The PDK used here is IHP SG13G2 with a modified .lib file: the timing, capacitance and power values were changed, while the .lef, .gds and wire RC files are unchanged. All results below are for the modified .lib, and differ from what the original PDK gives.

## src/rtl/uart_rx_fifo.sv

```systemverilog
// UART receiver with configurable frame format and a first-word-fall-through output FIFO.
// Errored frames are still queued; overrun pulses when a finished frame finds the FIFO full.
module uart_rx_fifo #(
    parameter int unsigned DATA_BITS   = 7,
    parameter int unsigned OVERSAMPLE  = 8,
    parameter int unsigned PARITY_MODE = 0,
    parameter int unsigned STOP_BITS   = 1,
    parameter int unsigned FIFO_DEPTH  = 4
) (
    input  logic                          clk,
    input  logic                          rst,
    input  logic                          ena,
    input  logic                          rx,
    output logic [DATA_BITS-1:0]          data_out,
    output logic                          frame_err_out,
    output logic                          parity_err_out,
    output logic                          valid_out,
    input  logic                          ready_in,
    output logic                          overrun_out,
    output logic [$clog2(FIFO_DEPTH):0]   fifo_count,
    output logic [2:0]                    state_out
);

    localparam int unsigned CNT_W  = $clog2(OVERSAMPLE);
    localparam int unsigned BIT_W  = $clog2(DATA_BITS);
    localparam int unsigned PTR_W  = $clog2(FIFO_DEPTH);
    localparam int unsigned CNTF_W = PTR_W + 1;

    localparam logic [CNT_W-1:0] MID_TICK  = CNT_W'(OVERSAMPLE / 2 - 2);
    localparam logic [CNT_W-1:0] LAST_TICK = CNT_W'(OVERSAMPLE - 1);
    localparam logic [BIT_W-1:0] LAST_BIT  = BIT_W'(DATA_BITS - 1);
    localparam logic             LAST_STOP = 1'(STOP_BITS - 1);
    localparam logic             ODD_PAR   = 1'(PARITY_MODE == 2);

    typedef enum logic [2:0] {
        S_IDLE   = 3'd0,
        S_START  = 3'd1,
        S_DATA   = 3'd2,
        S_PARITY = 3'd3,
        S_STOP   = 3'd4
    } state_e;

    typedef struct packed {
        logic [DATA_BITS-1:0] data;
        logic                 frame_err;
        logic                 parity_err;
    } word_t;

    logic                 rx_meta_q;
    logic                 rx_s_q;
    state_e               state_q;
    logic [CNT_W-1:0]     tick_q;
    logic [BIT_W-1:0]     bit_q;
    logic                 stop_q;
    logic [DATA_BITS-1:0] shift_q;
    logic                 ferr_q;
    logic                 perr_q;
    logic                 push_q;
    word_t                push_word_q;

    word_t                mem_q [FIFO_DEPTH];
    logic [PTR_W-1:0]     wr_q;
    logic [PTR_W-1:0]     rd_q;
    logic [CNTF_W-1:0]    count_q;
    logic [CNTF_W-1:0]    count_d;
    logic                 overrun_q;
    logic                 fifo_full;
    logic                 do_push;
    logic                 do_pop;
    word_t                head;

    // Two-flop synchroniser on the pad, idle-high out of reset.
    always_ff @(posedge clk) begin
        if (rst) begin
            rx_meta_q <= 1'b1;
            rx_s_q    <= 1'b1;
        end else begin
            rx_meta_q <= rx;
            rx_s_q    <= rx_meta_q;
        end
    end

    // Frame FSM: advances only on enabled oversample ticks; push_q is a one-clk strobe.
    always_ff @(posedge clk) begin
        if (rst) begin
            state_q     <= S_IDLE;
            tick_q      <= '0;
            bit_q       <= '0;
            stop_q      <= 1'b0;
            shift_q     <= '0;
            ferr_q      <= 1'b0;
            perr_q      <= 1'b0;
            push_q      <= 1'b0;
            push_word_q <= '0;
        end else begin
            push_q <= 1'b0;
            if (ena) begin
                unique case (state_q)
                    S_IDLE: begin
                        if (!rx_s_q) begin
                            state_q <= S_START;
                            tick_q  <= '0;
                        end
                    end
                    S_START: begin
                        if (tick_q == MID_TICK) begin
                            tick_q  <= '0;
                            bit_q   <= '0;
                            stop_q  <= 1'b0;
                            ferr_q  <= 1'b0;
                            perr_q  <= 1'b0;
                            state_q <= rx_s_q ? S_IDLE : S_DATA;
                        end else begin
                            tick_q <= tick_q + CNT_W'(1);
                        end
                    end
                    S_DATA: begin
                        if (tick_q == LAST_TICK) begin
                            tick_q  <= '0;
                            shift_q <= {rx_s_q, shift_q[DATA_BITS-1:1]};
                            if (bit_q == LAST_BIT) begin
                                state_q <= (PARITY_MODE != 0) ? S_PARITY : S_STOP;
                            end else begin
                                bit_q <= bit_q + BIT_W'(1);
                            end
                        end else begin
                            tick_q <= tick_q + CNT_W'(1);
                        end
                    end
                    S_PARITY: begin
                        if (tick_q == LAST_TICK) begin
                            tick_q  <= '0;
                            perr_q  <= (^shift_q) ^ rx_s_q ^ ODD_PAR;
                            state_q <= S_STOP;
                        end else begin
                            tick_q <= tick_q + CNT_W'(1);
                        end
                    end
                    S_STOP: begin
                        if (tick_q == LAST_TICK) begin
                            tick_q <= '0;
                            if (stop_q == LAST_STOP) begin
                                push_q      <= 1'b1;
                                push_word_q <= '{data:       shift_q,
                                                 frame_err:  ferr_q | ~rx_s_q,
                                                 parity_err: perr_q};
                                state_q     <= S_IDLE;
                            end else begin
                                ferr_q <= ferr_q | ~rx_s_q;
                                stop_q <= 1'b1;
                            end
                        end else begin
                            tick_q <= tick_q + CNT_W'(1);
                        end
                    end
                    default: state_q <= S_IDLE;
                endcase
            end
        end
    end

    // A simultaneous pop frees the slot, so a push into a full FIFO only drops when nothing pops.
    assign fifo_full = (count_q == CNTF_W'(FIFO_DEPTH));
    assign valid_out = (count_q != '0);
    assign do_pop    = valid_out && ready_in;
    assign do_push   = push_q && (!fifo_full || do_pop);

    always_comb begin
        count_d = count_q;
        if (do_push && !do_pop) begin
            count_d = count_q + CNTF_W'(1);
        end else if (!do_push && do_pop) begin
            count_d = count_q - CNTF_W'(1);
        end
    end

    always_ff @(posedge clk) begin
        if (rst) begin
            wr_q      <= '0;
            rd_q      <= '0;
            count_q   <= '0;
            overrun_q <= 1'b0;
        end else begin
            count_q   <= count_d;
            overrun_q <= push_q && fifo_full && !do_pop;
            if (do_push) begin
                wr_q <= wr_q + PTR_W'(1);
            end
            if (do_pop) begin
                rd_q <= rd_q + PTR_W'(1);
            end
        end
    end

    always_ff @(posedge clk) begin
        if (do_push) begin
            mem_q[wr_q] <= push_word_q;
        end
    end

    assign head           = mem_q[rd_q];
    assign data_out       = valid_out ? head.data : '0;
    assign frame_err_out  = valid_out ? head.frame_err : 1'b0;
    assign parity_err_out = valid_out ? head.parity_err : 1'b0;
    assign overrun_out    = overrun_q;
    assign fifo_count     = count_q;
    assign state_out      = state_q;

endmodule

```

## config.mk

```make
export PLATFORM = ihp-sg13g2
export DESIGN_NAME = uart_rx_fifo
export DESIGN_NICKNAME = d
export VERILOG_FILES = /design/src/rtl/uart_rx_fifo.sv
export SDC_FILE = /design/constraint.sdc
export NUM_CORES = 1
export LEC_CHECK = 0
export BUFFER_PORTS_ARGS = -buffer_cell sg13g2_buf_4
export CORE_MARGIN = 22
export CORE_UTILIZATION = 54
export CTS_CLUSTER_DIAMETER = 120
export DETAILED_ROUTE_END_ITERATION = 10
export HOLD_SLACK_MARGIN = 0.08
export LIB_FILES = /design/modified/sg13g2_stdcell_typ_1p20V_25C.lib
export PLACE_DENSITY = 0.78
export SLEW_MARGIN = 20
export SYNTH_ARGS = -nofsm -noshare
export SYNTH_HDL_FRONTEND = slang
export SYNTH_SLANG_ARGS = --single-unit
```

## constraint.sdc

```tcl
create_clock -name clk -period 1.47 [get_ports clk]
set_clock_uncertainty 0.15 [all_clocks]
set_input_delay 0.0735 -clock clk [delete_from_list [all_inputs] [get_ports clk]]
set_output_delay 0.0735 -clock clk [all_outputs]
set_load 0.01 [all_outputs]
```

## ihp-sg13g2_excerpts/config.mk

```make
# Some lines of ihp-sg13g2/config.mk
# A value set with ?= is a default, which the design's own settings replace.
export DONT_USE_CELLS += \
sg13g2_lgcp_1 \
sg13g2_sighold \
sg13g2_slgcp_1 \
sg13g2_dfrbp_2
export IO_PLACER_V ?= Metal2
export IO_PLACER_H ?= Metal3
export CORE_MARGIN ?= 17.5
export PLACE_DENSITY ?= 0.65
export MIN_ROUTING_LAYER    ?= Metal2
export MAX_ROUTING_LAYER    ?= Metal5
```

## ihp-sg13g2_excerpts/tech.lef

```lef
# Some lines of ihp-sg13g2/lef/sg13g2_tech.lef
LAYER Metal2
  TYPE ROUTING ;
  DIRECTION VERTICAL ;
  PITCH 0.48 ;
  WIDTH 0.20 ;
END Metal2
LAYER Metal3
  TYPE ROUTING ;
  DIRECTION HORIZONTAL ;
  PITCH 0.42 ;
  WIDTH 0.20 ;
END Metal3
LAYER Metal4
  TYPE ROUTING ;
  DIRECTION VERTICAL ;
  PITCH 0.48 ;
  WIDTH 0.20 ;
END Metal4
LAYER Metal5
  TYPE ROUTING ;
  DIRECTION HORIZONTAL ;
  PITCH 0.42 ;
  WIDTH 0.20 ;
END Metal5
# Some lines of ihp-sg13g2/lef/sg13g2_stdcell.lef
SITE CoreSite
  CLASS CORE ;
  SIZE 0.48 BY 3.78 ;
END CoreSite
```

## ihp-sg13g2_excerpts/setRC.tcl

```tcl
# Some lines of ihp-sg13g2/setRC.tcl
# Resistance in kohm and capacitance in pF, per um of wire. Final timing uses extracted values instead.
set_layer_rc -layer Metal2 -resistance 2.53519E-03 -capacitance 1.69121E-04
set_layer_rc -layer Metal3 -resistance 1.54329E-03 -capacitance 1.82832E-04
set_layer_rc -layer Metal4 -resistance 6.31424E-04 -capacitance 1.66454E-04
set_layer_rc -layer Metal5 -resistance 6.84051E-04 -capacitance 8.57431E-05
set_wire_rc -signal -resistance 2.07259E-03 -capacitance 1.73072E-04
set_wire_rc -clock -resistance 2.48603E-03 -capacitance 1.44812E-04
```

## ihp-sg13g2_excerpts/modified/cells.lib

```liberty
/* modified .lib (not the original values) */
/* Excerpt of the modified library that the flow read. It holds, for a selection of cell families,
   the type with the most total area after synthesis of run 1. Some cells of the worst setup path
   after layout of run 1 are included. Some of that path's arcs have their delay table, with only
   the index points near the path's slews and loads. Of an arc's conditions, only those that set its
   delay on the path are kept. Further tables are examples, with their first few index points only.
   Other cells, attributes and tables are omitted. */
/* /design/modified/sg13g2_stdcell_typ_1p20V_25C.lib (modified) */
library (sg13g2_stdcell_typ_1p20V_25C) {
  delay_model : table_lookup;
  capacitive_load_unit (1,pf);
  leakage_power_unit : "1pW";
  time_unit : "1ns";
  voltage_unit : "1V";
  nom_voltage : 1.2;
  power_lut_template (POWER_7x7ds1) {
    variable_1 : input_transition_time;
    variable_2 : total_output_net_capacitance;
  }
  lu_table_template (TIMING_DELAY_7x7ds1) {
    variable_1 : input_net_transition;
    variable_2 : total_output_net_capacitance;
  }
  power_lut_template (passive_POWER_7x1ds1) {
    variable_1 : input_transition_time;
  }
  cell (sg13g2_a21oi_1) {
    area : 9.072;
    cell_leakage_power : 68.6862;
    pin (Y) {
      direction : "output";
      function : "!((A1*A2)+B1)";
      timing () {
        related_pin : "A1";
        timing_sense : negative_unate;
        timing_type : combinational;
        cell_rise (TIMING_DELAY_7x7ds1) {
          index_1 ("0.0186, 0.0966");
          index_2 ("0.001, 0.0234");
          values ( \
            "0.0501939, 0.191212", \
            "0.0777331, 0.225943" \
          );
        }
      }
    }
    pin (A1) {
      direction : "input";
      capacitance : 0.00394824;
    }
    pin (A2) {
      direction : "input";
      capacitance : 0.00399483;
    }
    pin (B1) {
      direction : "input";
      capacitance : 0.00377056;
    }
  }
  cell (sg13g2_and4_1) {
    area : 14.5152;
    cell_leakage_power : 77.4736;
    pin (X) {
      direction : "output";
      function : "(A*B*C*D)";
      timing () {
        related_pin : "A";
        timing_sense : positive_unate;
        timing_type : combinational;
        cell_rise (TIMING_DELAY_7x7ds1) {
          index_1 ("0.0186, 0.0966, 0.174");
          index_2 ("0.001, 0.0234, 0.039");
          values ( \
            "0.106956, 0.184851, 0.227685", \
            "0.135228, 0.213768, 0.256526", \
            "0.158319, 0.237721, 0.280764" \
          );
        }
      }
    }
    pin (A) {
      direction : "input";
      capacitance : 0.0030807;
    }
    pin (B) {
      direction : "input";
      capacitance : 0.00324453;
    }
    pin (C) {
      direction : "input";
      capacitance : 0.00323855;
    }
    pin (D) {
      direction : "input";
      capacitance : 0.00324889;
    }
  }
  cell (sg13g2_buf_1) {
    area : 7.2576;
    cell_leakage_power : 92.6663;
    pin (X) {
      direction : "output";
      function : "A";
    }
    pin (A) {
      direction : "input";
      capacitance : 0.00312348;
    }
  }
  cell (sg13g2_buf_16) {
    area : 45.36;
    pin (X) {
      direction : "output";
      function : "A";
      timing () {
        related_pin : "A";
        timing_sense : positive_unate;
        timing_type : combinational;
        cell_rise (TIMING_DELAY_7x7ds1) {
          index_1 ("0.0186, 0.0966");
          index_2 ("0.001, 0.3744, 0.624");
          values ( \
            "0.0710814, 0.165026, 0.220984", \
            "0.118885, 0.214346, 0.270185" \
          );
        }
      }
    }
    pin (A) {
      direction : "input";
      capacitance : 0.0235289;
    }
  }
  cell (sg13g2_buf_8) {
    area : 23.5872;
    pin (X) {
      direction : "output";
      function : "A";
      timing () {
        related_pin : "A";
        timing_sense : positive_unate;
        timing_type : combinational;
        cell_fall (TIMING_DELAY_7x7ds1) {
          index_1 ("0.0186, 0.0966");
          index_2 ("0.001, 0.1872");
          values ( \
            "0.0800618, 0.163302", \
            "0.127251, 0.212028" \
          );
        }
      }
    }
    pin (A) {
      direction : "input";
      capacitance : 0.0118208;
    }
  }
  cell (sg13g2_dfrbpq_1) {
    area : 48.9888;
    cell_leakage_power : 413.518;
    pin (Q) {
      direction : "output";
      function : "IQ";
    }
    pin (CLK) {
      direction : "input";
      capacitance : 0.00335131;
      internal_power () {
        rise_power (passive_POWER_7x1ds1) {
          index_1 ("0.0186, 0.0966, 0.174");
          values ( \
            "0.0121515, 0.0117266, 0.0117556" \
          );
        }
      }
    }
    pin (D) {
      direction : "input";
      capacitance : 0.00171774;
    }
    pin (RESET_B) {
      direction : "input";
      capacitance : 0.00615486;
    }
    ff (IQ,IQN) {
      clear : "RESET_B'";
      clocked_on : "CLK";
      next_state : "D";
    }
  }
  cell (sg13g2_dfrbpq_2) {
    area : 50.8032;
    pin (Q) {
      direction : "output";
      function : "IQ";
      timing () {
        related_pin : "CLK";
        timing_sense : non_unate;
        timing_type : rising_edge;
        cell_rise (TIMING_DELAY_7x7ds1) {
          index_1 ("0.0186, 0.0966");
          index_2 ("0.001, 0.0468, 0.078");
          values ( \
            "0.167479, 0.239245, 0.282804", \
            "0.205028, 0.276785, 0.320311" \
          );
        }
      }
    }
    pin (CLK) {
      direction : "input";
      capacitance : 0.00336266;
    }
    pin (D) {
      direction : "input";
      capacitance : 0.00172217;
    }
    pin (RESET_B) {
      direction : "input";
      capacitance : 0.00620817;
    }
    ff (IQ,IQN) {
      clear : "RESET_B'";
      clocked_on : "CLK";
      next_state : "D";
    }
  }
  cell (sg13g2_inv_1) {
    area : 5.4432;
    cell_leakage_power : 46.6224;
    pin (Y) {
      direction : "output";
      function : "!(A)";
      timing () {
        related_pin : "A";
        timing_sense : negative_unate;
        timing_type : combinational;
        cell_rise (TIMING_DELAY_7x7ds1) {
          index_1 ("0.0186, 0.0966");
          index_2 ("0.001, 0.0234, 0.039");
          values ( \
            "0.0292019, 0.120554, 0.181955", \
            "0.0565634, 0.180878, 0.244726" \
          );
        }
      }
    }
    pin (A) {
      direction : "input";
      capacitance : 0.00309685;
    }
  }
  cell (sg13g2_mux2_1) {
    area : 18.144;
    cell_leakage_power : 160.12;
    pin (X) {
      direction : "output";
      function : "(!S*A0)+(S*A1)";
      internal_power () {
        related_pin : "S";
        rise_power (POWER_7x7ds1) {
          index_1 ("0.0186, 0.0966, 0.174");
          index_2 ("0.001, 0.0234");
          values ( \
            "0.0143413, 0.0149426", \
            "0.014197, 0.0147678", \
            "0.0141477, 0.0146067" \
          );
        }
      }
    }
    pin (A0) {
      direction : "input";
      capacitance : 0.00297519;
    }
    pin (A1) {
      direction : "input";
      capacitance : 0.00308653;
    }
    pin (S) {
      direction : "input";
      capacitance : 0.00540383;
    }
  }
  cell (sg13g2_mux4_1) {
    area : 38.1024;
    pin (X) {
      direction : "output";
      function : "(A0*(!S0*!S1))+(A1*(S0*!S1))+(A2*(!S0*S1))+(A3*(S0*S1))";
      timing () {
        related_pin : "S0";
        timing_sense : negative_unate;
        timing_type : combinational;
        when : "(A2 * !A3 * S1)";
        cell_fall (TIMING_DELAY_7x7ds1) {
          index_1 ("0.0186, 0.0966");
          index_2 ("0.001, 0.0234");
          values ( \
            "0.329271, 0.466067", \
            "0.396183, 0.53274" \
          );
        }
      }
    }
    pin (A0) {
      direction : "input";
      capacitance : 0.00297717;
    }
    pin (A1) {
      direction : "input";
      capacitance : 0.00295292;
    }
    pin (A2) {
      direction : "input";
      capacitance : 0.00297572;
    }
    pin (A3) {
      direction : "input";
      capacitance : 0.00304181;
    }
    pin (S0) {
      direction : "input";
      capacitance : 0.00882619;
    }
    pin (S1) {
      direction : "input";
      capacitance : 0.00536931;
    }
  }
  cell (sg13g2_nand2_1) {
    area : 7.2576;
    cell_leakage_power : 47.1224;
    pin (Y) {
      direction : "output";
      function : "!(A*B)";
      timing () {
        related_pin : "A";
        timing_sense : negative_unate;
        timing_type : combinational;
        cell_rise (TIMING_DELAY_7x7ds1) {
          index_1 ("0.0186, 0.0966, 0.174");
          index_2 ("0.001, 0.0234");
          values ( \
            "0.0297606, 0.113787", \
            "0.0572543, 0.169662", \
            "0.0709749, 0.213933" \
          );
        }
      }
    }
    pin (A) {
      direction : "input";
      capacitance : 0.0026262;
    }
    pin (B) {
      direction : "input";
      capacitance : 0.00271009;
    }
  }
  cell (sg13g2_nor2b_1) {
    area : 9.072;
    cell_leakage_power : 82.0625;
    pin (Y) {
      direction : "output";
      function : "!(A+!B_N)";
      internal_power () {
        related_pin : "B_N";
        rise_power (POWER_7x7ds1) {
          index_1 ("0.0186, 0.0966");
          index_2 ("0.001, 0.0234, 0.039");
          values ( \
            "0.00506437, 0.00525851, 0.00524465", \
            "0.00494873, 0.00519723, 0.00530597" \
          );
        }
      }
    }
    pin (A) {
      direction : "input";
      capacitance : 0.0040344;
    }
    pin (B_N) {
      direction : "input";
      capacitance : 0.00312698;
    }
  }
  cell (sg13g2_nor2b_2) {
    area : 12.7008;
    pin (Y) {
      direction : "output";
      function : "!(A+!B_N)";
      timing () {
        related_pin : "B_N";
        timing_sense : positive_unate;
        timing_type : combinational;
        cell_fall (TIMING_DELAY_7x7ds1) {
          index_1 ("0.0186, 0.0966, 0.174");
          index_2 ("0.001, 0.0468, 0.078");
          values ( \
            "0.0693491, 0.128479, 0.164247", \
            "0.105772, 0.165941, 0.201776", \
            "0.130167, 0.191718, 0.227644" \
          );
        }
      }
    }
    pin (A) {
      direction : "input";
      capacitance : 0.00782688;
    }
    pin (B_N) {
      direction : "input";
      capacitance : 0.00369905;
    }
  }
  cell (sg13g2_o21ai_1) {
    area : 9.072;
    cell_leakage_power : 112.71;
    pin (Y) {
      direction : "output";
      function : "!((A1+A2)*B1)";
      timing () {
        related_pin : "A1";
        timing_sense : negative_unate;
        timing_type : combinational;
        cell_rise (TIMING_DELAY_7x7ds1) {
          index_1 ("0.0186, 0.0966, 0.174");
          index_2 ("0.001, 0.0234, 0.039");
          values ( \
            "0.0614942, 0.205737, 0.304505", \
            "0.0877204, 0.235549, 0.334578", \
            "0.104773, 0.261064, 0.360455" \
          );
        }
      }
    }
    pin (A1) {
      direction : "input";
      capacitance : 0.00438302;
    }
    pin (A2) {
      direction : "input";
      capacitance : 0.00434278;
    }
    pin (B1) {
      direction : "input";
      capacitance : 0.00417252;
    }
  }
  cell (sg13g2_or4_1) {
    area : 14.5152;
    cell_leakage_power : 68.26;
    pin (X) {
      direction : "output";
      function : "(A+B+C+D)";
      timing () {
        related_pin : "A";
        timing_sense : positive_unate;
        timing_type : combinational;
        cell_rise (TIMING_DELAY_7x7ds1) {
          index_1 ("0.0186, 0.0966, 0.174");
          index_2 ("0.001, 0.0234, 0.039");
          values ( \
            "0.107404, 0.218134, 0.288388", \
            "0.175902, 0.286388, 0.356666", \
            "0.223234, 0.335684, 0.405706" \
          );
        }
      }
    }
    pin (A) {
      direction : "input";
      capacitance : 0.0031313;
    }
    pin (B) {
      direction : "input";
      capacitance : 0.00302155;
    }
    pin (C) {
      direction : "input";
      capacitance : 0.00298191;
    }
    pin (D) {
      direction : "input";
      capacitance : 0.00288257;
    }
  }
  cell (sg13g2_tiehi) {
    area : 7.2576;
    cell_leakage_power : 48.7755;
    pin (L_HI) {
      direction : "output";
      function : "1";
    }
  }
  cell (sg13g2_xnor2_1) {
    area : 14.5152;
    cell_leakage_power : 175.29;
    pin (Y) {
      direction : "output";
      function : "!(A^B)";
      timing () {
        related_pin : "A";
        timing_sense : non_unate;
        timing_type : combinational;
        cell_rise (TIMING_DELAY_7x7ds1) {
          index_1 ("0.0186, 0.0966");
          index_2 ("0.001, 0.0234");
          values ( \
            "0.0805062, 0.275894", \
            "0.121268, 0.323503" \
          );
        }
      }
    }
    pin (A) {
      direction : "input";
      capacitance : 0.0062964;
    }
    pin (B) {
      direction : "input";
      capacitance : 0.00569891;
    }
  }
}
```

Results with the modified .lib:
---- After elaboration in Yosys (flattened, before gate mapping) ----
Memories as Yosys holds them, arrays and structs flattened. A register that Yosys moved wholly into a read port is not among the register bits.
Cells that the tools add are included.
Widths: inputs -> output; s select.
operators by class
  eq/ne operators ......................... 17
  multiplexer cells ....................... 36
  add/subtract/negate cells ............... 6
  bitwise logic cells ..................... 7
  reduce and logical (&&, ||, !) cells .... 28
operators with widths
  cell                 number
  $mux 3               15
  $ne 2x2->1 const B   9
  $pmux 3 s5           1
  $eq 3x3->1 const B   4
  $reduce_and 4->1     3
  $mux 1               11
  $reduce_and 5->1     2
  $add 3x1->3 const B  3
  $eq 3x2->1 const B   3
  $pmux 3 s3           1
  $reduce_and 8->1     1
  $reduce_bool 2->1    4
  $mux 7               1
  $reduce_xor 7->1     1
  $logic_and 1x1->1    6
  $mux 2               3
  $pmux 1 s2           3
  $pmux 3 s2           1
  $reduce_and 3->1     2
  $reduce_bool 3->1    2
  $not 1->1            5
  $add 2x1->2 const B  2
  $reduce_or 4->1      1
  $eq 3x1->1 const B   1
  other kinds (7)      9
word-level totals
  bits in registers ....................... 39
  bits in writable memories ............... 36
  output and inout port bits .............. 17
  input bits .............................. 5
  logic and storage cells ................. 112
  memories kept ........................... 1
memories
  name   depth  width  read ports  clocked after memory_dff  write ports  line  text
  mem_q  4      9      1           1                         1            61    word_t mem_q [FIFO_DEPTH];

---- Depth between registers and ports, before layout ----
Gate-level depths: netlist of run 1.
  word-level depth ........................ 8
  depth in mapped cells ................... 6
  depth with buffers taken out ............ 5

---- Worst setup path after synthesis of run 1 ----
OpenSTA, ideal clock, no wires.
  path type ............................... register to register
  from .................................... register state_q[2], in the netlist state_out[2]
  to ...................................... register state_q[1], in the netlist state_out[1]
  clock period less this slack ............ 1.535 ns
  path buffers ............................ 1
  cell stages (with the launch flop) ...... 7
  library setup time ...................... 0.130 ns
  arrival time ............................ 1.255 ns
  slack ................................... -0.065 ns
  data required time ...................... 1.190 ns
  path through ............................ dfrbpq_1 > buf_4 > nand2b_1 > nand3b_1 > nand2_1 > nor3_2 > mux2_1
on the way
  longest elaborated chain between the ends .. 3
  elaborated cells between the ends (all ways) .. 14
  classes of those cells .................. eq/ne (11); mux (1); reduce/logical (2)
RTL lines
  item                                line  text
  start: declaration                  51    state_e state_q;
  start signal: assignment            112   state_q <= rx_s_q ? S_IDLE : S_DATA;
  start signal: assignment            122   state_q <= (PARITY_MODE != 0) ? S_PARITY : S_STOP;
  $eq 3x2->1 (tied with other cells)  98    unique case (state_q)
  $ne 2x2->1 (no source line)         n/a
  $reduce_and 8->1 (no source line)   n/a
Parallel ways exist; a longest one is shown, timed or not.
A chain may end at the register's enable or synchronous reset.

---- The excerpt's cells in the synthesized netlist of run 1 ----
cells by type
  cell type                      number  area of all instances (µm²)
  dfrbpq_1                       76      3723.1
  mux2_1                         50      907.2
  mux4_1                         9       342.9
  nor2b_1                        23      208.7
  a21oi_1                        18      163.3
  nand2_1                        20      145.2
  xnor2_1                        9       130.6
  o21ai_1                        11      99.8
  buf_1                          8       58.1
  inv_1                          9       49.0
  or4_1                          2       29.0
  buf_8                          1       23.6
  and4_1                         1       14.5
  nor2b_2                        1       12.7
  tiehi                          1       7.3
  types not in the excerpt (18)  78      776.5
  all cells                      317     6691.4

---- Slew, load and delay along the final worst setup path of run 1 ----
With extracted wires. A load is pins plus wire; the timer also models wire resistance, so a delay can differ from the table's value at that load.
launch
  path type ............................... register to output
  launch clock arrival .................... 0.5065 ns
arcs
  cell type  arc     edge in and out  input wire delay (ns)  slew at the input (ns)  load (pF)  cell delay (ns)  arrival at the output (ns)
  dfrbpq_2   CLK->Q  rise->rise       0.0000                 0.0509                  0.0310     0.2299           0.7364
  buf_16     A->X    rise->rise       0.0004                 0.0739                  0.1060     0.1299           0.8666
  mux4_1     S0->X   rise->fall       0.0038                 0.0521                  0.0052     0.3833           1.2537
  nor2b_2    B_N->Y  fall->fall       0.0000                 0.0741                  0.0141     0.1122           1.3660
  buf_8      A->X    fall->fall       0.0002                 0.0388                  0.0126     0.0974           1.4637
at the end point
  arrival time ............................ 1.4638 ns
  data required time ...................... 1.2465 ns
  slack ................................... -0.2173 ns

Results with the modified .lib:
==> results.tsv, run 1 <==
metric	value	unit
Reg-to-Reg Start	fifo_count[1]	
CTS max path bufs	2	
P_leak	211	nW
Hold Path Class	reg2reg	
Max FO, Critical Path	8	
IO Count	22	
Inst Count DP	448	
CTS tree	built	
clock sink count	76	
share of layout cells above drive strength 1	22.2	%
crit-path cells	buf_16 -> mux4_1 -> nor2b_2 -> buf_8	
CP startpoint kind	flip-flop	
Die Y	155	um
FF-to-FF setup slack	-0.16	ns
drt initial violations	150	
number of antenna violations at the first check in global routing	0	
f_max	593	MHz
Reg2Reg Depth	7	
Period Utilization, post-route	115	%
first-pass GRT wire length	17.1	mm
via count	2726	
Starting Density	55.1	%
failing checks	max-fanout violations, negative setup slack	
final hold violations	0	
num tapcells	0	
Max Slew Vio Count	0	
num rows	29	
Metal3 wire length	4.32	mm
RSZ-0062 raised after global routing	true	
launch point of the worst hold path	perr_q	
drt drc	0	
post-synthesis cell area	6690	um^2
Syn Inst Count	317	
die area	24100	um^2
top_reg_cell synth	dfrbpq_1	
clk slew on worst S/H paths	0.05	ns
sequential area share after synthesis	55.6	%
Min-Delay Endpoint	perr_q	
GPL Wtd Cong	0.478	
vias in the first global route	2730	
Final min period	1.69	ns
core area	12200	um^2
final non-filler cell total	514	
largest net degree at the start of global routing	17	
Setup violations, final	52	
pins over their fanout limit	1	
DIE WIDTH	155	um
Cell Pwr Density	543	nW/um^2
Port Buffer Count	21	
Max-slew headroom	87.5	%
Tot Pwr	4.87	mW
Layout area overhead	33.9	%
Skew-Pair Late Insertion Delay	0.51	ns
Hold Crit Depth	2	
router iterations before antenna repair	4	
Final #Nets	506	
register bit total from synthesis	76	
CTS buffer count	17	
Metal4 wire length	301	um
Syn. warnings	1	
Max Cap Violations	0	
GRT Residual Overflow	0	
Slew @ Worst Pin	0.314	ns
# diodes	0	
CP peak stage delay	0.38	ns
post-DR vias/cell	5.30	
Routed Antenna Nets	0	
DP HPWL	7.71	mm
crit path kind	reg2out	
PnR worst setup slack	-0.217	ns
Routed WL	11.0	mm
critical path's slowest cell	mux4_1	
crit path capture type	primary output	
Avg Synthesized Cell Area	21.1	um^2
post-detailed-route wirelength per cell	21.3	um
DRT Metal2 WL	6.34	mm
Root Buffer	buf_4	
H-Tree Depth	4	
outcome	finished with violations	
critical path arrival	1.46	ns
CP Data Required Time	1.25	ns
Max VDD drop	4.36	mV
GRT Util Overall	6.31	%
FF-to-FF End	mem_q[1][2]	
synth unique cells	33	
[critical path: cells and delay by family (launching register included)]
kind,cells,cell delay [ns]
flip-flops,1,0.23
buffers and inverters,2,0.23
multiplexers,1,0.38
AND/OR/NAND/NOR,1,0.11
[layer usage]
layer,global-route usage (%),vias to the layer above,share of wire (%)
Metal4,0.0384,0,2.7
Metal3,9.23,60,39
Metal1,-,1490,-
Metal5,0,-,0
Metal2,16.9,1176,58
[worst max-delay path by stage]
| stage | from | to | slack, ns |
|---|---|---|---|
| CTS | flip-flop | data_out[5] | -0.25 |
| floorplan | fifo_count[1] | mem_q[0][1] | 0.003 |
| finish | flip-flop | data_out[5] | -0.22 |
| global placement | fifo_count[0] | mem_q[1][0] | -0.02 |
| global route | flip-flop | data_out[5] | -0.29 |
| detailed placement | fifo_count[0] | mem_q[1][2] | -0.09 |
[cell usage after synthesis, drive strengths merged, types with 3 or more instances]
cell type / n / area, um^2
nand4: 3 / 32.7
nor2: 17 / 131
nand2b: 11 / 99.8
or2: 3 / 29.0
inv: 9 / 49.0
dfrbpq: 76 / 3720
xnor2: 9 / 131
o21ai: 11 / 99.8
nor3: 16 / 167
nand3b: 6 / 76.2
nor4: 3 / 32.7
mux4: 9 / 343
mux2: 50 / 907
nand3: 4 / 36.3
nor2b: 24 / 221
a21oi: 18 / 163
nand2: 22 / 167
buf: 16 / 156
[stage by stage]
step                      worst slack, ns  area (um^2)  setup TNS [ns]  utilization [%]  hold WS (ns)
final                              -0.217         8960           -5.45             73.7         0.171
after global routing               -0.287         8960           -8.50             73.7         0.190
after CTS                          -0.248         8610           -2.25             70.8         0.173
after detailed placement          -0.0867         7880          -0.889             64.8         0.157
after global placement            -0.0193         7880          -0.132             64.8         0.151
after floorplan                   0.00307         7250               0                -        0.0598
[report_power, final]
group | switching, mW | internal, mW | total (mW)
combinational | 0.0815 | 0.0547 | 0.136
sequential | 0.00643 | 3.06 | 3.07
clock | 0.679 | 0.982 | 1.66
total | 0.767 | 4.10 | 4.87
[repair_timing]
item	in CTS	in global routing
hold endpoints to repair	40	0
hold buffers	5	0
pin swaps	10	16
resized for setup	22	35
endpoints found under the setup margin	49	61
setup buffers	6	23
[kinds of logic (layout without fill, tap and decap cells)]
group | Yosys count | in the layout | synth area share, %
and+or+nand+nor | 114 | 114 | 15.9
DFF | 76 | 76 | 55.6
muxes | 59 | 59 | 18.7
AOI/OAI and AO/OA | 31 | 31 | 4.26
buffers and inverters | 25 | 147 | 3.06
xor gates and xnor gates | 11 | 11 | 2.39
other | 1 | 76 | 0.108
[cells in the final DEF (no fill, tap or decap), types with 2 or more instances in the layout]
cell type / count
xor2_1: 2
nor3_2: 7
mux2_1: 50
nor2b_2: 7
xnor2_1: 9
nand3b_1: 6
nand2_1: 17
nor4_2: 2
inv_1: 19
a21oi_1: 18
mux4_1: 9
dfrbpq_2: 14
nand2b_1: 10
dlygate4sd3_1: 5
nand2_2: 5
nand3_1: 4
dfrbpq_1: 62
nor2b_1: 17
nand4_1: 3
or2_1: 2
buf_8: 30
buf_2: 19
a22oi_1: 2
buf_4: 22
nor2_2: 3
buf_1: 50
nor3_1: 9
nor2_1: 14
or4_1: 2
tiehi: 76
o21ai_1: 11
[sequential cells by signal (all words and copies together), names as in the netlist, named ones only]
| name | flops |
|---|---|
| push_q | 1 |
| bit_q | 3 |
| rd_q | 2 |
| ferr_q | 1 |
| perr_q | 1 |
| fifo_count | 3 |
| shift_q | 7 |
| rx_meta_q | 1 |
| overrun_out | 1 |
| tick_q | 3 |
| rx_s_q | 1 |
| push_word_q | 9 |
| mem_q | 36 |
| state_out | 3 |
| wr_q | 2 |
[cell type report]
type	count	area [um^2]
Clock buffer	21	428
Clock inverter	11	59.9
Fill cell	526	3200
Inverter	9	61.7
Multi-Input combinational cell	215	2850
Sequential cell	76	3750
Tie cell	76	552
Timing Repair Buffer	106	1260
(Power assumes the default switching activity.)
==> run 2: changes to the inputs <==
--- a/config.mk
+++ b/config.mk
@@ -17,3 +17,4 @@
 export SYNTH_ARGS = -nofsm -noshare
 export SYNTH_HDL_FRONTEND = slang
 export SYNTH_SLANG_ARGS = --single-unit
+export TNS_END_PERCENT = 50
Results with the modified .lib:
==> run 2 against run 1 <==
Combinational power hardly changed; clock power about the same; the flow still finishes with violations (max-fanout violations, negative setup slack); largest power group unchanged; highest routed layer unchanged; sequential share of layout area rose by 0.16 points; utilization is 0.28 points lower; via count is 0.62% higher; count of clock-buffer cells in the layout stayed put; power about the same; design area fell by 0.38%.
==> results.tsv, run 2 (synthesis results as in run 1) <==
metric	value	unit	change
outcome	finished with violations		unchanged
failing checks	max-fanout violations, negative setup slack		unchanged
# fillers	536		was 526
DIE WIDTH	155	um	unchanged
Slew @ Worst Pin	0.314	ns	about the same
num tapcells	0		unchanged
clock sink count	76		unchanged
CP peak stage delay	0.38	ns	about the same
drt drc	0		unchanged
via count	2743		was 2726
Routed WL	10.9	mm	was 11.0 mm
Max VDD drop	4.36	mV	about the same
Crit path max-delay family	multiplexers		unchanged
WP buf/inv	2		unchanged
H-Tree Depth	4		unchanged
Max Slew Vio Count	0		unchanged
router iterations before antenna repair	4		unchanged
IO Count	22		unchanged
critical path's slowest cell	mux4_1		unchanged
die area	24100	um^2	unchanged
Root Buffer	buf_4		unchanged
Starting Density	55.1	%	unchanged
crit-path cells	buf_16 -> mux4_1 -> nor2b_2 -> buf_8		unchanged
final hold violations	0		unchanged
pins over their fanout limit	1		unchanged
Hold WS	0.174	ns	was 0.171 ns
Layout area overhead	33.4	%	was 33.9%
Max-slew headroom	87.5	%	about the same
DP HPWL	7.71	mm	unchanged
CP Data Required Time	1.25	ns	about the same
RSZ-0062 raised after global routing	true		unchanged
Die Y	155	um	unchanged
grt peak-use layer	Metal2		unchanged
most frequent cells in the layout	tiehi, dfrbpq_1, buf_1, mux2_1, buf_8		was tiehi, dfrbpq_1, mux2_1, buf_1, buf_8
Metal2 usage	16.9	%	unchanged
Skew-Pair Late Insertion Delay	0.52	ns	was 0.51 ns
register name with the most flops	mem_q		unchanged
Port Buffer Count	21		unchanged
Tot Pwr	4.86	mW	was 4.87 mW
CTS tree	built		unchanged
post-detailed-route wirelength per cell	21.2	um	was 21.3 um
Final #Nets	506		unchanged
Final min period	1.69	ns	about the same
number of antenna violations at the first check in global routing	0		unchanged
Cell Pwr Density	545	nW/um^2	was 543 nW/um^2
post-layout util	73.4	%	was 73.7%
clk slew on worst S/H paths	0.05	ns	about the same
f_max	593	MHz	about the same
GRT Residual Overflow	0		unchanged
vias in the first global route	2730		unchanged
post-DR vias/cell	5.34		was 5.30
largest registers	mem_q x36, push_word_q x9, shift_q x7		unchanged
largest net degree at the start of global routing	17		unchanged
Period Utilization, post-route	115	%	about the same
first-pass GRT wire length	17.1	mm	unchanged
Metal4 Use GR	0.0384	%	unchanged
Inst Count DP	448		unchanged
Setup violations, final	53		was 52
CP startpoint kind	flip-flop		unchanged
crit path kind	reg2out		unchanged
Hold Path Class	reg2reg		unchanged
CTS buffer count	17		unchanged
Largest register FFs	36		unchanged
# diodes	0		unchanged
Metal3 usage	9.23	%	unchanged
P_leak	212	nW	was 211 nW
share of layout cells above drive strength 1	21.0	%	was 22.2%
GPL Wtd Cong	0.478		unchanged
Max FO, Critical Path	8		unchanged
critical path arrival	1.46	ns	about the same
core area	12200	um^2	unchanged
GRT Util Overall	6.31	%	unchanged
PnR worst setup slack	-0.217	ns	about the same
Max Cap Violations	0		unchanged
num rows	29		unchanged
CTS max path bufs	2		unchanged
crit path capture type	primary output		unchanged
commonest non-fill, non-tap cell in the layout	tiehi		unchanged
Routed Antenna Nets	0		unchanged
final non-filler cell total	514		unchanged
drt initial violations	157		was 150
run 2: layer usage:
metal	vias to the layer above	wire, um
Metal2	1196	6340
Metal5	-	0
Metal3	56	4310
Metal4	0	267
Metal1	1491	-
run 2: tightest hold or removal path, delay by kind of cell, from the launching register on:
family,cells,cell delay [ns]
DFF,1,0.19
AOI/OAI and AO/OA,2,0.10
run 2: final timing paths:
path / to / cells after the start / slack, ns / from
worst max-delay path: data_out[5] / 4 / -0.22 / flip-flop
worst min-delay path: perr_q / 2 / 0.17 / perr_q
worst max register to register: mem_q[1][2] / 7 / -0.16 / fifo_count[1]
worst min register to register: perr_q / 2 / 0.17 / perr_q
run 2: report_power, final:
group	internal, mW	switching [mW]
sequential	3.06	0.00666
clock	0.982	0.680
combinational	0.0541	0.0792
total	4.10	0.766
run 2: layout make-up:
type / count / area, um^2 / share of cell area, %
multi-input cells: 215 / 2820 / 31.6
flip-flops and latches: 76 / 3750 / 42.0
clock inverters: 11 / 59.9 / 0.671
inverters: 9 / 61.7 / 0.691
tie cells: 76 / 552 / 6.18
repair buffers: 106 / 1260 / 14.1
clock buffers: 21 / 428 / 4.80
run 2: metrics by stage:
stage	worst slack, ns	setup TNS, ns	cell area [um^2]
detailed placement	-0.0867	-0.889	7880
floorplan	0.00307	0	7250
CTS	-0.248	-2.25	8610
finish	-0.217	-5.44	8930
global placement	-0.0193	-0.132	7880
global route	-0.287	-8.50	8930
run 2: repair_timing:
item,in CTS,in global routing
setup buffers,6,23
resized for setup,22,29
setup endpoints to repair,49,61
endpoints found under the hold margin,40,0
gates cloned,0,0
hold buffers,5,0
pin swaps,10,15
==> run 3: changes to the inputs <==
--- a/config.mk
+++ b/config.mk
@@ -7,12 +7,12 @@
 export LEC_CHECK = 0
 export BUFFER_PORTS_ARGS = -buffer_cell sg13g2_buf_4
 export CORE_MARGIN = 22
-export CORE_UTILIZATION = 54
+export CORE_UTILIZATION = 55
 export CTS_CLUSTER_DIAMETER = 120
 export DETAILED_ROUTE_END_ITERATION = 10
 export HOLD_SLACK_MARGIN = 0.08
 export LIB_FILES = /design/modified/sg13g2_stdcell_typ_1p20V_25C.lib
-export PLACE_DENSITY = 0.78
+export PLACE_DENSITY = 0.76
 export SLEW_MARGIN = 20
 export SYNTH_ARGS = -nofsm -noshare
 export SYNTH_HDL_FRONTEND = slang
==> constraint.sdc (replaced) <==
create_clock -name clk -period 2 [get_ports clk]
set_clock_uncertainty 0.15 [all_clocks]
set_input_delay 0.1 -clock clk [delete_from_list [all_inputs] [get_ports clk]]
set_output_delay 0.1 -clock clk [all_outputs]
set_load 0.01 [all_outputs]
Results with the modified .lib:
==> run 3 against run 2 <==
The run ends with max-fanout violations unresolved; clock power fell by 30%; design area decreased by 9.0%; critical path depth stayed put; setup slack gained 0.32 ns; count of clock-buffer cells in the layout is the same; utilization fell by 6.0 points; non-clock buffer count shrank 54; sequential power fell by 26%; highest routed layer unchanged.
==> results.tsv, run 3 (synthesis results as in run 1) <==
metric	value	unit	change
register name with the most flops	mem_q		unchanged
Port Buffer Count	21		unchanged
Setup violations, final	0		was 53
# diodes	0		unchanged
Cell Pwr Density	430	nW/um^2	was 545 nW/um^2
CTS buffer count	17		unchanged
Starting Density	55.5	%	was 55.1%
share of layout cells above drive strength 1	13.4	%	was 21.0%
CP Depth	4		unchanged
f_max	528	MHz	
largest net degree at the start of global routing	17		unchanged
number of antenna violations at the first check in global routing	0		unchanged
TNS Setup	0	ns	was -5.44 ns
CTS max path bufs	2		unchanged
FF/Latch Area	3720	um^2	was 3750 um^2
GRT Residual Overflow	0		unchanged
failing checks	max-fanout violations		was max-fanout violations, negative setup slack
Final #Nets	452		was 506
RSZ-0062 raised after global routing	false		was true
Hold WS	0.174	ns	about the same
router iterations before antenna repair	4		unchanged
FF-to-FF End	push_word_q[7]		was mem_q[1][2]
Max Slew Vio Count	0		unchanged
# fillers	562		was 536
Hold Path Class	reg2reg		unchanged
Setup Fix Bufs, Post-CTS	0		was 6
most frequent cells in the layout	dfrbpq_1, tiehi, mux2_1, nor2b_1, buf_4		was tiehi, dfrbpq_1, buf_1, mux2_1, buf_8
drt initial violations	104		was 157
Reg-to-Reg Start	tick_q[1]		was fifo_count[1]
clock sink count	76		unchanged
post-detailed-route wirelength per cell	20.9	um	was 21.2 um
Root Buffer	buf_4		unchanged
Max-slew headroom	81.3	%	was 87.5%
crit path capture type	primary output		unchanged
worst setup path end	data_out[4]		was data_out[5]
Max VDD drop	6.90	mV	was 4.36 mV
Max Cap Violations	0		unchanged
die area	23800	um^2	was 24100 um^2
CTS tree	built		unchanged
Largest register FFs	36		unchanged
Final min period	1.89	ns	
Tot Pwr	3.49	mW	was 4.86 mW
Max FO, Critical Path	8		unchanged
first-pass GRT wire length	15.8	mm	was 17.1 mm
Reg2Reg Depth	5		was 7
num rows	29		unchanged
Routed WL	9.37	mm	was 10.9 mm
core area	12000	um^2	was 12200 um^2
GPL Wtd Cong	0.503		was 0.478
pins over their fanout limit	1		unchanged
CP peak stage delay	0.47	ns	was 0.38 ns
crit-path cells	buf_4 -> mux4_1 -> nor2b_1 -> buf_4		was buf_16 -> mux4_1 -> nor2b_2 -> buf_8
CP Data Required Time	1.75	ns	was 1.25 ns
DP HPWL	7.06	mm	was 7.71 mm
P_leak	238	nW	was 212 nW
outcome	finished with violations		unchanged
Slew @ Worst Pin	0.470	ns	was 0.314 ns
Period Utilization, post-route	94.7	%	
num tapcells	0		unchanged
CP startpoint kind	flip-flop		unchanged
via count	2398		was 2743
GRT Util Overall	5.83	%	was 6.31%
DIE WIDTH	154	um	was 155 um
CP dominant cell by count	buf_4		
vias in the first global route	2580		was 2730
post-DR vias/cell	5.34		about the same
critical path arrival	1.64	ns	was 1.46 ns
largest registers	mem_q x36, push_word_q x9, shift_q x7		unchanged
crit path kind	reg2out		unchanged
area of the multi-input gates	2760	um^2	was 2820 um^2
final hold violations	0		unchanged
clk slew on worst S/H paths	0.05	ns	about the same
drt drc	0		unchanged
Layout area overhead	21.4	%	was 33.4%
IO Count	22		unchanged
FF-to-FF setup slack	0.25	ns	was -0.16 ns
WP buf/inv	2		unchanged
Routed Antenna Nets	0		unchanged
Skew-Pair Late Insertion Delay	0.50	ns	was 0.52 ns
Die Y	154	um	was 155 um
Crit path max-delay family	multiplexers		unchanged
H-Tree Depth	4		unchanged
critical path's slowest cell	mux4_1		unchanged
-- run 3: report_power, final --
group          internal, mW  switching, mW
registers              2.25        0.00411
clock network         0.702          0.454
logic                0.0313         0.0516
total                  2.98          0.510
-- run 3: layer usage --
metal / routed length (um) / GRT usage (%) / part of all wire (%)
Metal3: 3920 / 9.04 / 42
Metal2: 5330 / 15.0 / 57
Metal5: 0 / 0 / 0
Metal4: 121 / 0 / 1.3
-- run 3: area by class of cell --
cell class,instances,area share [%]
Multi-Input combinational cell,215,34.0
Inverter,9,0.603
Sequential cell,76,45.8
Tie cell,76,6.79
Timing Repair Buffer,52,7.48
Clock buffer,21,5.27
-- run 3: tightest hold or removal path: cells and delay by family (launching register included) --
family	cells	cell delay (ns)
flip-flops	1	0.19
AO/OA/AOI/OAI	2	0.10
-- run 3: worst min-delay path by stage --
stage                    from   endpoint  slack, ns  depth (start not counted)
global route        rx_meta_q     rx_s_q       0.21                          1
CTS                    perr_q     perr_q       0.17                          2
global placement       perr_q     perr_q       0.15                          2
detailed placement     perr_q     perr_q       0.16                          2
finish                 perr_q     perr_q       0.17                          2
floorplan                  rx  rx_meta_q       0.09                          1
-- run 3: timing repair --
action	in CTS	in global routing
resized for setup	2	1
setup endpoints to repair	8	8
hold endpoints to repair	34	0
hold buffers	5	0
gates cloned	0	0
-- run 3: stage by stage --
step                      setup slack, ns  util [%]  instance area, um^2  std cells
after floorplan                     0.465         -                 7240        392
after global placement              0.319      63.1                 7600        423
after detailed placement            0.271      63.1                 7600        423
after CTS                          0.0271      67.4                 8120        449
after global routing              0.00499      67.4                 8120        449
final                               0.106      67.4                 8120        449
